==> src/rtl/free_list_pkg.sv <==
// Shared definitions for the physical-register free list and the branch stack
// that checkpoints its head pointer.
package free_list_pkg;

  localparam int unsigned NUM_PHYS_REG = 64;
  localparam int unsigned NUM_ARCH_REG = 32;
  localparam int unsigned FL_SIZE      = NUM_PHYS_REG - NUM_ARCH_REG;

  // Tag index width and pointer width (index plus one wrap bit)
  localparam int unsigned TAG_W = $clog2(NUM_PHYS_REG);
  localparam int unsigned PTR_W = $clog2(FL_SIZE) + 1;
  localparam int unsigned IDX_W = PTR_W - 1;

  // Physical register tag: {ready, index}
  typedef logic [TAG_W:0] phys_reg_t;

  // Head/tail pointer: MSB is the wrap bit
  typedef logic [PTR_W-1:0] fl_ptr_t;

  // "No destination" tag; never equal to a stored tag since stored tags have ready = 0
  localparam phys_reg_t DUMMY_REG = '1;

  // FL_SIZE is a power of two, so a plain increment rolls the index and toggles the wrap bit
  function automatic fl_ptr_t ptr_inc(input fl_ptr_t p);
    return p + fl_ptr_t'(1);
  endfunction

endpackage

==> src/rtl/free_list_if.sv <==
// Rename-side request/response bundle of the free list.
interface free_list_if;
  import free_list_pkg::*;

  logic      enable;
  logic      dispatch_en;
  logic      retire_en;
  phys_reg_t T_old_in;
  logic      recover_en;
  fl_ptr_t   recover_head;
  phys_reg_t free_reg_out;
  logic      free_valid;
  fl_ptr_t   head_out;
  fl_ptr_t   free_cnt;
  logic      fl_error;

  // Rename / retire / recovery logic driving the list
  modport master (
    output enable, dispatch_en, retire_en, T_old_in, recover_en, recover_head,
    input  free_reg_out, free_valid, head_out, free_cnt, fl_error
  );

  // The free list itself
  modport slave (
    input  enable, dispatch_en, retire_en, T_old_in, recover_en, recover_head,
    output free_reg_out, free_valid, head_out, free_cnt, fl_error
  );

endinterface

==> src/rtl/free_list.sv <==
// R10K physical-register free list: circular FIFO of free tags with wrap-bit
// head/tail pointers. Supplies a tag at dispatch, reclaims old tags at retire,
// and restores the head from a branch checkpoint on mispredict.
module free_list
  import free_list_pkg::*;
(
  input  logic   clock,
  input  logic   reset_n,
  free_list_if.slave fl
);

  phys_reg_t r_entries [FL_SIZE];
  fl_ptr_t   r_head;
  fl_ptr_t   r_tail;
  logic      r_fl_error;

  logic [IDX_W-1:0] w_head_idx;
  logic [IDX_W-1:0] w_tail_idx;
  logic             w_empty;
  logic             w_full;
  logic             w_dispatch;
  logic             w_recover;
  logic             w_retire_req;
  logic             w_retire;
  phys_reg_t        w_retire_tag;
  fl_ptr_t          w_head_nxt;
  fl_ptr_t          w_tail_nxt;

  assign w_head_idx = r_head[IDX_W-1:0];
  assign w_tail_idx = r_tail[IDX_W-1:0];
  assign w_empty    = (r_head == r_tail);
  assign w_full     = (w_head_idx == w_tail_idx) && (r_head[PTR_W-1] != r_tail[PTR_W-1]);

  assign w_recover    = fl.enable && fl.recover_en;
  assign w_dispatch   = fl.enable && fl.dispatch_en && !w_empty;
  assign w_retire_req = fl.enable && fl.retire_en && (fl.T_old_in != DUMMY_REG);
  // Retire into a full list is dropped (and flagged below)
  assign w_retire     = w_retire_req && !w_full;
  // Freed tags go back with the ready bit cleared
  assign w_retire_tag = {1'b0, fl.T_old_in[TAG_W-1:0]};

  // Next head: recovery wins over a same-cycle dispatch
  always_comb begin
    w_head_nxt = r_head;
    if (w_recover) begin
      w_head_nxt = fl.recover_head;
    end else if (w_dispatch) begin
      w_head_nxt = ptr_inc(r_head);
    end
  end

  // Next tail: retire is independent of recovery
  always_comb begin
    w_tail_nxt = r_tail;
    if (w_retire) begin
      w_tail_nxt = ptr_inc(r_tail);
    end
  end

  // State update; reset refills the list with the unmapped tags NUM_ARCH_REG..
  always_ff @(posedge clock) begin
    if (!reset_n) begin
      for (int unsigned i = 0; i < FL_SIZE; i++) begin
        r_entries[i] <= phys_reg_t'(NUM_ARCH_REG + i);
      end
      r_head     <= '0;
      r_tail     <= fl_ptr_t'(FL_SIZE);
      r_fl_error <= 1'b0;
    end else begin
      r_head <= w_head_nxt;
      r_tail <= w_tail_nxt;
      if (w_retire) begin
        r_entries[w_tail_idx] <= w_retire_tag;
      end
      if (w_retire_req && w_full) begin
        r_fl_error <= 1'b1;
      end
    end
  end

  // Outputs depend on registered state only; no same-cycle retire bypass
  assign fl.free_reg_out = w_empty ? DUMMY_REG : r_entries[w_head_idx];
  assign fl.free_valid   = !w_empty;
  assign fl.head_out     = r_head;
  assign fl.free_cnt     = r_tail - r_head;
  assign fl.fl_error     = r_fl_error;

endmodule
==> src/flat_wrapper.sv <==
// flat-port wrapper written by rule: the top's interface ports become plain ports
module free_list_flat import free_list_pkg::*;
  (clock, reset_n, fl_enable, fl_dispatch_en, fl_retire_en, fl_T_old_in, fl_recover_en, fl_recover_head, fl_free_reg_out, fl_free_valid, fl_head_out, fl_free_cnt, fl_fl_error);
  free_list_if fl_i ();
  input  logic clock;
  input  logic reset_n;
  input wire logic [$bits(fl_i.enable)-1:0] fl_enable;
  input wire logic [$bits(fl_i.dispatch_en)-1:0] fl_dispatch_en;
  input wire logic [$bits(fl_i.retire_en)-1:0] fl_retire_en;
  input wire logic [$bits(fl_i.T_old_in)-1:0] fl_T_old_in;
  input wire logic [$bits(fl_i.recover_en)-1:0] fl_recover_en;
  input wire logic [$bits(fl_i.recover_head)-1:0] fl_recover_head;
  output wire logic [$bits(fl_i.free_reg_out)-1:0] fl_free_reg_out;
  output wire logic [$bits(fl_i.free_valid)-1:0] fl_free_valid;
  output wire logic [$bits(fl_i.head_out)-1:0] fl_head_out;
  output wire logic [$bits(fl_i.free_cnt)-1:0] fl_free_cnt;
  output wire logic [$bits(fl_i.fl_error)-1:0] fl_fl_error;
  assign fl_i.enable = fl_enable;
  assign fl_i.dispatch_en = fl_dispatch_en;
  assign fl_i.retire_en = fl_retire_en;
  assign fl_i.T_old_in = fl_T_old_in;
  assign fl_i.recover_en = fl_recover_en;
  assign fl_i.recover_head = fl_recover_head;
  assign fl_free_reg_out = fl_i.free_reg_out;
  assign fl_free_valid = fl_i.free_valid;
  assign fl_head_out = fl_i.head_out;
  assign fl_free_cnt = fl_i.free_cnt;
  assign fl_fl_error = fl_i.fl_error;
  free_list u_core (.clock(clock), .reset_n(reset_n), .fl(fl_i));
endmodule
==> config.mk <==
export PLATFORM = ihp-sg13g2
export DESIGN_NAME = free_list_flat
export DESIGN_NICKNAME = d
export VERILOG_FILES = /design/src/rtl/free_list_pkg.sv /design/src/rtl/free_list_if.sv /design/src/rtl/free_list.sv /design/src/flat_wrapper.sv
export SDC_FILE = /design/constraint.sdc
export NUM_CORES = 1
export LEC_CHECK = 0
export BUFFER_PORTS_ARGS = -buffer_cell sg13g2_buf_2
export CORE_UTILIZATION = 45
export DETAILED_ROUTE_END_ITERATION = 8
export HOLD_SLACK_MARGIN = 0.03
export PLACE_DENSITY = 0.67
export SYNTH_ARGS = -nofsm -noshare
export SYNTH_HDL_FRONTEND = slang
export SYNTH_SLANG_ARGS = --single-unit
==> constraint.sdc <==
create_clock -name clock -period 4.21 [get_ports clock]
set_input_delay 0.421 -clock clock [delete_from_list [all_inputs] [get_ports clock]]
set_output_delay 0.421 -clock clock [all_outputs]
set_load 0.005 [all_outputs]
==> results of run 1 <==
==> worst reg2reg max path, stage by stage, from the launching register on <==
cell	delay (ns)
sg13g2_dfrbpq_1	0.30
sg13g2_xnor2_1	0.17
sg13g2_and4_1	0.14
sg13g2_and3_2	0.14
sg13g2_nor3_1	0.60
sg13g2_nand2b_1	0.50
sg13g2_mux2_1	0.21
==> cell type report <==
type / count / area, um^2
Clock buffer: 34 / 1430
Fill cell: 2387 / 20800
Inverter: 18 / 103
Multi-Input combinational cell: 698 / 8990
Sequential cell: 210 / 10300
Tie cell: 210 / 1520
Timing Repair Buffer: 138 / 1070
==> logic make-up (layout without fill, tap and decap cells) <==
kind of cell / count (synthesis) / count (layout) / share of synthesized area, %
XOR/XNOR: 19 / 19 / 1.35
flip-flops: 210 / 210 / 50.4
other: 1 / 210 / 0.0356
multiplexers: 169 / 169 / 19.7
AND/OR/NAND/NOR: 393 / 393 / 17.4
AO/OA/AOI/OAI: 117 / 117 / 5.55
buffers and inverters: 127 / 190 / 5.52
==> sequential cells by signal, summed over array words and instances, names as in the netlist, named ones only <==
register	cells
u_core.fl.fl_error	1
u_core.fl.head_out	6
u_core.r_entries	192
u_core.r_tail	6
==> power groups by stage <==
stage	combinational [uW]	sequential, uW	clock [uW]
global route	320	2580	1750
detailed placement	291	2600	0
global placement	289	2600	0
CTS	292	2570	1690
finish	295	2580	1660
floorplan	221	2590	0
==> cells in the mapped netlist (7+ instances only) <==
| master | instances | share of area (%) |
|---|---|---|
| sg13g2_a22oi_1 | 14 | 0.74 |
| sg13g2_xnor2_1 | 13 | 0.92 |
| sg13g2_nand2b_1 | 125 | 5.6 |
| sg13g2_nand2_2 | 10 | 0.53 |
| sg13g2_nand4_1 | 7 | 0.37 |
| sg13g2_and4_1 | 8 | 0.57 |
| sg13g2_nor2_1 | 16 | 0.57 |
| sg13g2_a21oi_1 | 44 | 2.0 |
| sg13g2_o21ai_1 | 48 | 2.1 |
| sg13g2_and2_1 | 68 | 3.0 |
| sg13g2_nand2_1 | 73 | 2.6 |
| sg13g2_buf_2 | 29 | 1.3 |
| sg13g2_mux2_1 | 121 | 11 |
| sg13g2_mux4_1 | 48 | 9.0 |
| sg13g2_inv_1 | 17 | 0.45 |
| sg13g2_a21o_1 | 7 | 0.44 |
| sg13g2_buf_1 | 67 | 2.4 |
| sg13g2_nor3_1 | 35 | 1.6 |
| sg13g2_dfrbpq_1 | 210 | 50 |
| sg13g2_nand3_1 | 33 | 1.5 |
==> worst max-delay path by stage <==
| stage | start | to | slack (ns) | depth (start not counted) |
|---|---|---|---|---|
| after CTS | flip-flop | fl_free_reg_out[5] | 1.37 | 7 |
| after detailed placement | flip-flop | fl_free_reg_out[5] | 1.74 | 7 |
| after global placement | flip-flop | fl_free_reg_out[5] | 1.76 | 7 |
| after floorplan | flip-flop | fl_free_reg_out[4] | 2.54 | 7 |
| after global routing | flip-flop | fl_free_reg_out[5] | 1.26 | 7 |
| final | flip-flop | fl_free_reg_out[3] | 1.46 | 8 |
==> layer usage <==
layer,GRT usage (%),up-vias
Metal5,0.0902,-
Metal4,0.0988,4
Metal3,13.4,144
Metal2,20.6,3622
Metal1,-,4131
==> layout by cell type (no fill, tap or decap), types with 4 or more instances in the layout <==
master / count
sg13g2_dfrbpq_1: 210
sg13g2_tiehi: 210
sg13g2_nand2b_1: 125
sg13g2_mux2_1: 121
sg13g2_buf_1: 98
sg13g2_nand2_1: 73
sg13g2_and2_1: 68
sg13g2_mux4_1: 48
sg13g2_o21ai_1: 48
sg13g2_a21oi_1: 44
sg13g2_buf_2: 40
sg13g2_nor3_1: 35
sg13g2_nand3_1: 33
sg13g2_buf_16: 29
sg13g2_inv_1: 17
sg13g2_nor2_1: 16
sg13g2_a22oi_1: 14
sg13g2_xnor2_1: 13
sg13g2_nand2_2: 10
sg13g2_and4_1: 8
sg13g2_nand4_1: 7
sg13g2_a21o_1: 7
sg13g2_xor2_1: 6
sg13g2_buf_8: 5
sg13g2_nor2b_1: 4
sg13g2_a221oi_1: 4
==> per-stage QoR <==
step	area [um^2]	util (%)
after floorplan	21900	-
after global placement	22000	49.7
after detailed placement	22000	49.7
after CTS	23400	53.0
after global routing	23400	53.0
final	23400	53.0
==> impl_metrics.toml, run 1 <==
[setup_path]
r2r-start = "u_core.r_tail[1]$_SDFFE_PN0P_"
cpMaxStageDelayCell = "sg13g2_dfrbpq_1"
crit_buf_inv = 3
timing.critical_path.from_type = "flip-flop"
timing.reg2reg.worst_path_depth = 6
critPathRequiredTime_ns = 3.79
worst_path_dominant_cell_family = "buffers and inverters"
worstPathArrival_ns = 2.33
timing.critical_path.mode_cell = "sg13g2_buf_2"
critPathKind = "reg -> out"
max_stage_delay_ns = 0.40
crit_path_cell_trace = "buf_2 -> buf_1 -> mux4_1 -> nand2b_1 -> o21ai_1 -> a22oi_1 -> a21o_1 -> buf_2"
worst_r2r_endpoint = "u_core.r_entries[28][5]$_SDFFCE_PN1P_"
r2r_setup_slack_ns = 2.03
path_max_fanout = 8
cp-end-kind = "output port"

[placed_design]
buffer_ports.inserted = 39
detailedPlace.worstSlack_ns = 1.74
gp_routability_congestion = 0.438
post-place-cells = 1274
dp.final_hpwl_mm = 29.3

[floorplan]
fp-row-count = 55
die_area_um2 = 61500
starting_utilization_of_the_core_area_pct = 46.2
io_pins = 40
fp.coreArea_um2 = 44200
tap_cells = 0
die_y_um = 248
die_w_um = 248

[synth]
seq_cells_post_synth = 210
post_synth_instance_area_um2 = 20400
post_synth_top_flop = "sg13g2_dfrbpq_1"
netlist_instances = 1036
synth_sequential_area_ratio_pct = 50.4
syn-mean-instance-area_um2 = 19.7
synthesis.yosys.warnings = 1
number_of_different_library_cells_in_the_post_synthesis_netlist = 35

[layout]
diodes = 0
final_layout_size_suffix_gt1_share_pct = 7.03
syn2layout_area_growth_pct = 14.7
finish.net_count = 1327
instances_no_fill = 1308

[clock_network]
cts_buffers = 32
cts.reportedPaths.clkPinSlew_ns = 0.03
htreeDepth = 2
cts.repair.resized = 0
clock_path_buffers = 3
clk_root_buffer_cell = "sg13g2_buf_8"
post_cts.repair.setup_buffers = 0
cts_tree = "built"
ctsHoldBuffers = 0
clock-sinks = 210
clk-insertion-delay-late_ns = 0.30

[sta]
slew_headroom_pct = 70.2
totalNegativeSetupSlack_ns = 0
fmax_mhz = 363
final.min_clock_period_ns = 2.75
final-hold-violation-count = 0
report.final.slew_viol_count = 0
rsz0062_at_grt = "false"
fin_ws_ns = 1.46
report.final.setup_viol = 0
post-route-period-util_pct = 65.4
finClkSkew_ns = 0.0100
hold_slack_ns = 0.295
drv_fanout = 0
worst_slew_pin_slew_ns = 0.747

[power_and_ir_drop]
power_frac_seq_pct = 56.8
p_comb_share_pct = 6.5
power.leakage_uw = 1.44
total_switching_power_uw = 759
internal-power_uw = 3770
vdd_drop_max_mv = 3.84
powerDensity_nw_per_um2 = 194
report.power.total_uw = 4530
power.switching_fraction_pct = 16.7
clock_power_share_pct = 36.7

[min_path]
class_of_the_tightest_hold_or_removal_check = "reg -> reg"
min_delay_worst_endpoint = "u_core.r_entries[20][0]$_SDFFCE_PN0P_"
instance_count_along_the_most_critical_hold_path = 2
hp-start = "u_core.r_entries[20][0]$_SDFFCE_PN0P_"

[route]
vias_per_cell = 6.04
top_layer = "Metal5"
routed-wl-metal3_mm = 17.0
vias = 7901
drt-initial-drc-count = 408
antenna_left = 0
metal2_wire_length_mm = 20.7
drt_pre_antenna_iters = 4
metal4WireLength_mm = 1.04
average_wire_per_cell_in_the_routed_design_um = 29.7
finalWirelength_mm = 38.9
remaining_drc_errors = 0

[grt]
overflow = 0
grt_start_max_net_pins = 9
grt.total_usage_pct = 8.36
wire_length_of_the_first_global_routing_pass_mm = 60.0
antenna_found_initial = 0
grt_pass1_vias = 8396

[run_status]
run_status = "completed"

[flow_run]
drv.max_cap_violation_count = 0
Power figures use the tool's default switching activity.
==> run 2: changes to the inputs <==
clock period = 2.7 ns   (was 4.21 ns; I/O delays follow)
==> run 2 against run 1 <==
Highest routed layer unchanged; hold slack got worse by 0.12 ns; register-to-register slack got worse by 1.3 ns; clock-buffer cell count unchanged; clock power increased by 57%; setup slack got worse by 1.0 ns; first-iteration DRC count increased by 22%; power increased by 56%; critical path type unchanged; global-route usage increased by 0.062 points; sequential power increased by 55%; via count increased by 1.2%; sequential share of layout area decreased by 0.12 points.
==> impl_metrics.toml, run 2 (synthesized netlist as in run 1, its figures left out) <==
[run_status]
run_status = "completed"

[flow_run]
drv.max_cap_violation_count = 0

[placed_design]
placement.cell_area_um2 = 22000
dp.final_hpwl_mm = 29.8
post-place-cells = 1281
gp_routability_congestion = 0.438
buffer_ports.inserted = 39

[sta]
report.final.setup_viol = 0
rsz0062_at_grt = "false"
totalNegativeSetupSlack_ns = 0
post-route-period-util_pct = 84.9
slew_headroom_pct = 72.1
final.min_clock_period_ns = 2.29
drv_fanout = 0
report.final.slew_viol_count = 0
worst_slew_pin_slew_ns = 0.699
fmax_mhz = 436
final-hold-violation-count = 0
finClkSkew_ns = 0.0183

[floorplan]
die_area_um2 = 61500
starting_utilization_of_the_core_area_pct = 46.2
die_w_um = 248
io_pins = 40
fp-row-count = 55
fp.coreArea_um2 = 44200
die_y_um = 248
tap_cells = 0

[layout]
final_layout_size_suffix_gt1_share_pct = 7.38
syn2layout_area_growth_pct = 15.0
max_flop_register = "u_core.r_entries"
instances_no_fill = 1315
layout_common_cells = "210 x sg13g2_dfrbpq_1, 210 x sg13g2_tiehi, 125 x sg13g2_nand2b_1"
postLayoutCellArea_um2 = 23500
filler_cell_count = 2384
largest_register_ffs = 192
finalCoreUtilization_pct = 53.1
diodes = 0
finish.net_count = 1334

[setup_path]
timing.reg2reg.worst_path_depth = 7
r2r-start = "u_core.r_tail[1]$_SDFFE_PN0P_"
cpMaxStageDelayCell = "sg13g2_dfrbpq_1"
max_stage_delay_ns = 0.35
timing.critical_path.from_type = "flip-flop"
crit_buf_inv = 4
worst_r2r_endpoint = "u_core.r_entries[17][5]$_SDFFCE_PN1P_"
worst_path_dominant_cell_family = "buffers and inverters"
timing.critical_path.mode_cell = "sg13g2_buf_2"
critPathRequiredTime_ns = 2.43
crit_path_cell_trace = "buf_2 -> buf_4 -> buf_1 -> mux4_1 -> o21ai_1 -> a22oi_1 -> a21o_1 -> buf_2"
critPathKind = "reg -> out"
r2r_setup_slack_ns = 0.76
path_max_fanout = 8
worstPathArrival_ns = 2.02
cp-end-kind = "output port"

[clock_network]
clk-insertion-delay-late_ns = 0.31
cts.reportedPaths.clkPinSlew_ns = 0.03
post_cts.repair.setup_buffers = 0
ctsHoldBuffers = 0
clock-sinks = 210
cts_tree = "built"
clk_root_buffer_cell = "sg13g2_buf_8"
htreeDepth = 2
cts.repair.resized = 0
cts_buffers = 32
clock_path_buffers = 3

[grt]
overflow = 0
grt.total_usage_pct = 8.43
grt_pass1_vias = 8372
antenna_found_initial = 0
grt_start_max_net_pins = 9
wire_length_of_the_first_global_routing_pass_mm = 60.2

[power_and_ir_drop]
power.leakage_uw = 1.43
powerDensity_nw_per_um2 = 301
report.power.total_uw = 7080
vdd_drop_max_mv = 5.23

[route]
average_wire_per_cell_in_the_routed_design_um = 29.8
drt_pre_antenna_iters = 4
remaining_drc_errors = 0
finalWirelength_mm = 39.2
vias_per_cell = 6.08
drt-initial-drc-count = 497
vias = 7999
antenna_left = 0

[min_path]
class_of_the_tightest_hold_or_removal_check = "in -> reg"
hp-start = "fl_T_old_in[3]"
min_delay_worst_endpoint = "u_core.r_entries[22][3]$_SDFFCE_PN0P_"
instance_count_along_the_most_critical_hold_path = 3
run 2: cell count changes in the layout (fill, tap and decap cells not counted), sizes merged:
cell / before / now
buf: 172 / 179
run 2: how the worst max path moves through the flow:
stage,to,depth (start not counted)
finish,fl_free_reg_out[0],8
global placement,fl_free_reg_out[0],9
detailed placement,fl_free_reg_out[0],9
CTS,fl_free_reg_out[0],8
floorplan,fl_free_reg_out[4],7
global route,fl_free_reg_out[0],8
run 2: metrics by stage:
step,hold WS (ns),worst slack [ns]
floorplan,0.269,1.18
global placement,0.282,0.755
detailed placement,0.287,0.736
CTS,0.151,0.398
global route,0.177,0.266
finish,0.170,0.408
run 2: cell type report:
class                           count  area (um^2)  share of cell area (%)
Inverter                           18          103                   0.440
Multi-Input combinational cell    698         8990                    38.3
Clock buffer                       34         1430                    6.10
Timing Repair Buffer              145         1140                    4.85
Tie cell                          210         1520                    6.49
Sequential cell                   210        10300                    43.8
run 2: worst min-delay path, stage by stage:
cell and delay [ns]:
sg13g2_buf_2 0.09, sg13g2_nand2_1 0.04, sg13g2_o21ai_1 0.04
run 2: power breakdown:
group,total (uW),switching (uW),internal (uW)
combinational,462,260,201
sequential,4010,17.4,4000
clock,2600,911,1690
total,7080,1190,5880
run 2: per-layer routing:
layer	routed length, um	track usage [%]	vias up
Metal1	-	-	4149
Metal2	21400	21.1	3698
Metal4	824	0.134	14
Metal5	232	0.158	-
Metal3	16700	13.1	138
==> run 3: changes to the inputs <==
clock period = 2.4 ns   (was 2.7 ns; I/O delays follow)
==> run 3 against run 2 <==
Clock skew shrank 0.0078 ns; power grew 12%; cell count is essentially flat; first-iteration DRC count shrank 25%; clock-buffer cell count is the same; hold slack lost 0.0084 ns; register-to-register slack lost 0.42 ns; clock power grew 12%.
==> impl_metrics.toml, run 3 (synthesized netlist as in run 1, its figures left out) <==
[clock_network]
cts.reportedPaths.clkPinSlew_ns = 0.03
clk-insertion-delay-late_ns = 0.30
clk_root_buffer_cell = "sg13g2_buf_8"
clock_path_buffers = 3
clock-sinks = 210
htreeDepth = 2
cts_tree = "built"
cts_buffers = 32

[sta]
totalNegativeSetupSlack_ns = 0
drv_fanout = 0
final.min_clock_period_ns = 2.09
finClkSkew_ns = 0.0105
post-route-period-util_pct = 87.0
report.final.slew_viol_count = 0
rsz0062_at_grt = "false"
fmax_mhz = 479
worst_slew_pin_slew_ns = 0.593
hold_slack_ns = 0.162
final-hold-violation-count = 0
slew_headroom_pct = 76.3
report.final.setup_viol = 0

[layout]
layout_common_cells = "210 x sg13g2_tiehi, 209 x sg13g2_dfrbpq_1, 125 x sg13g2_nand2b_1"
max_flop_register = "u_core.r_entries"
most_common_cell_after_layout_fill_and_taps_aside = "sg13g2_tiehi"
finish.net_count = 1333
diodes = 0
syn2layout_area_growth_pct = 15.0
final_layout_size_suffix_gt1_share_pct = 7.69
largest_register_ffs = 192

[placed_design]
dp.final_hpwl_mm = 28.7
gp_routability_congestion = 0.456
buffer_ports.inserted = 39

[grt]
overflow = 0
grt.total_usage_pct = 8.21
antenna_found_initial = 0
wire_length_of_the_first_global_routing_pass_mm = 58.9
grt_start_max_net_pins = 9
grt_pass1_vias = 8378

[setup_path]
critPathRequiredTime_ns = 2.16
timing.critical_path.from_type = "flip-flop"
critPathKind = "reg -> out"
worstPathArrival_ns = 1.85
max_stage_delay_ns = 0.36
cp-end-kind = "output port"
crit_buf_inv = 2
crit_path_cell_trace = "buf_1 -> mux4_1 -> nand2b_1 -> o21ai_1 -> a22oi_1 -> a21o_1 -> buf_2"
cpMaxStageDelayCell = "sg13g2_buf_1"
path_max_fanout = 7
worst_path_dominant_cell_family = "buffers and inverters"

[route]
remaining_drc_errors = 0
drt_pre_antenna_iters = 5
finalWirelength_mm = 38.0
drt-initial-drc-count = 372
average_wire_per_cell_in_the_routed_design_um = 28.9
antenna_left = 0
vias = 7885
vias_per_cell = 6.00

[power_and_ir_drop]
vdd_drop_max_mv = 4.41
power.leakage_uw = 1.43
powerDensity_nw_per_um2 = 339

[run_status]
run_status = "completed"

[floorplan]
die_area_um2 = 61500
io_pins = 40
starting_utilization_of_the_core_area_pct = 46.2
fp.coreArea_um2 = 44200
fp-row-count = 55
die_w_um = 248
tap_cells = 0
die_y_um = 248

[min_path]
class_of_the_tightest_hold_or_removal_check = "in -> reg"

[flow_run]
drv.max_cap_violation_count = 0
## run 3: cell count changes in the layout (fill, tap and decap cells not counted)
| cell | before | now |
|---|---|---|
| sg13g2_dfrbpq_1 | 210 | 209 |
| sg13g2_buf_2 | 44 | 47 |
| sg13g2_dfrbpq_2 | 0 | 1 |
| sg13g2_buf_1 | 100 | 96 |
## run 3: where the power goes
| part | internal [uW] | switching [uW] |
|---|---|---|
| clock network | 1900 | 1020 |
| registers | 4500 | 20.5 |
| logic | 226 | 289 |
## run 3: stage by stage
stage                     utilization, %  setup WS [ns]  cell area (um^2)  total power, uW  instances
after floorplan                        -          0.914             21900             4930       1245
after global placement              49.9          0.367             22000             5060       1280
after detailed placement            49.9          0.375             22000             5060       1280
after CTS                           53.1          0.158             23500             7990       1314
after global routing                53.1         0.0867             23500             8150       1314
final                               53.1          0.311             23500             7950       1314
## run 3: cell type report
class                           instances  area, um^2
Clock buffer                           34        1430
Fill cell                            2415       20700
Inverter                               18         103
Multi-Input combinational cell        698        8990
Sequential cell                       210       10300
Tie cell                              210        1520
Timing Repair Buffer                  144        1140
## run 3: worst min-delay path: cells and delay by family
family,cells,cell delay [ns]
AOI/OAI and AO/OA,1,0.05
buffers and inverters,1,0.10
and+or+nand+nor,1,0.05
## run 3: what timing repair did
action                     4_1_cts  5_1_grt
hold buffers                     0        0
setup endpoints to repair        0        1
setup buffers                    0        0
resized for setup                0        1
## run 3: routing by layer
layer	global-route usage (%)	routed length (um)
Metal2	20.1	19800
Metal3	13.1	17000
Metal4	0.339	1260
Metal5	0	0
## run 3: worst paths after layout
path                            slack, ns  cells past startpoint                                    end                                  start
worst min-delay path                 0.16                      3  u_core.r_entries[22][3]$_SDFFCE_PN0P_                         fl_T_old_in[3]
worst max register to register       0.34                      8  u_core.r_entries[30][0]$_SDFFCE_PN0P_          u_core.r_tail[3]$_SDFFE_PN0P_
worst min register to register       0.29                      2  u_core.r_entries[14][0]$_SDFFCE_PN0P_  u_core.r_entries[14][0]$_SDFFCE_PN0P_
worst max-delay path                 0.31                      7                     fl_free_reg_out[4]                              flip-flop
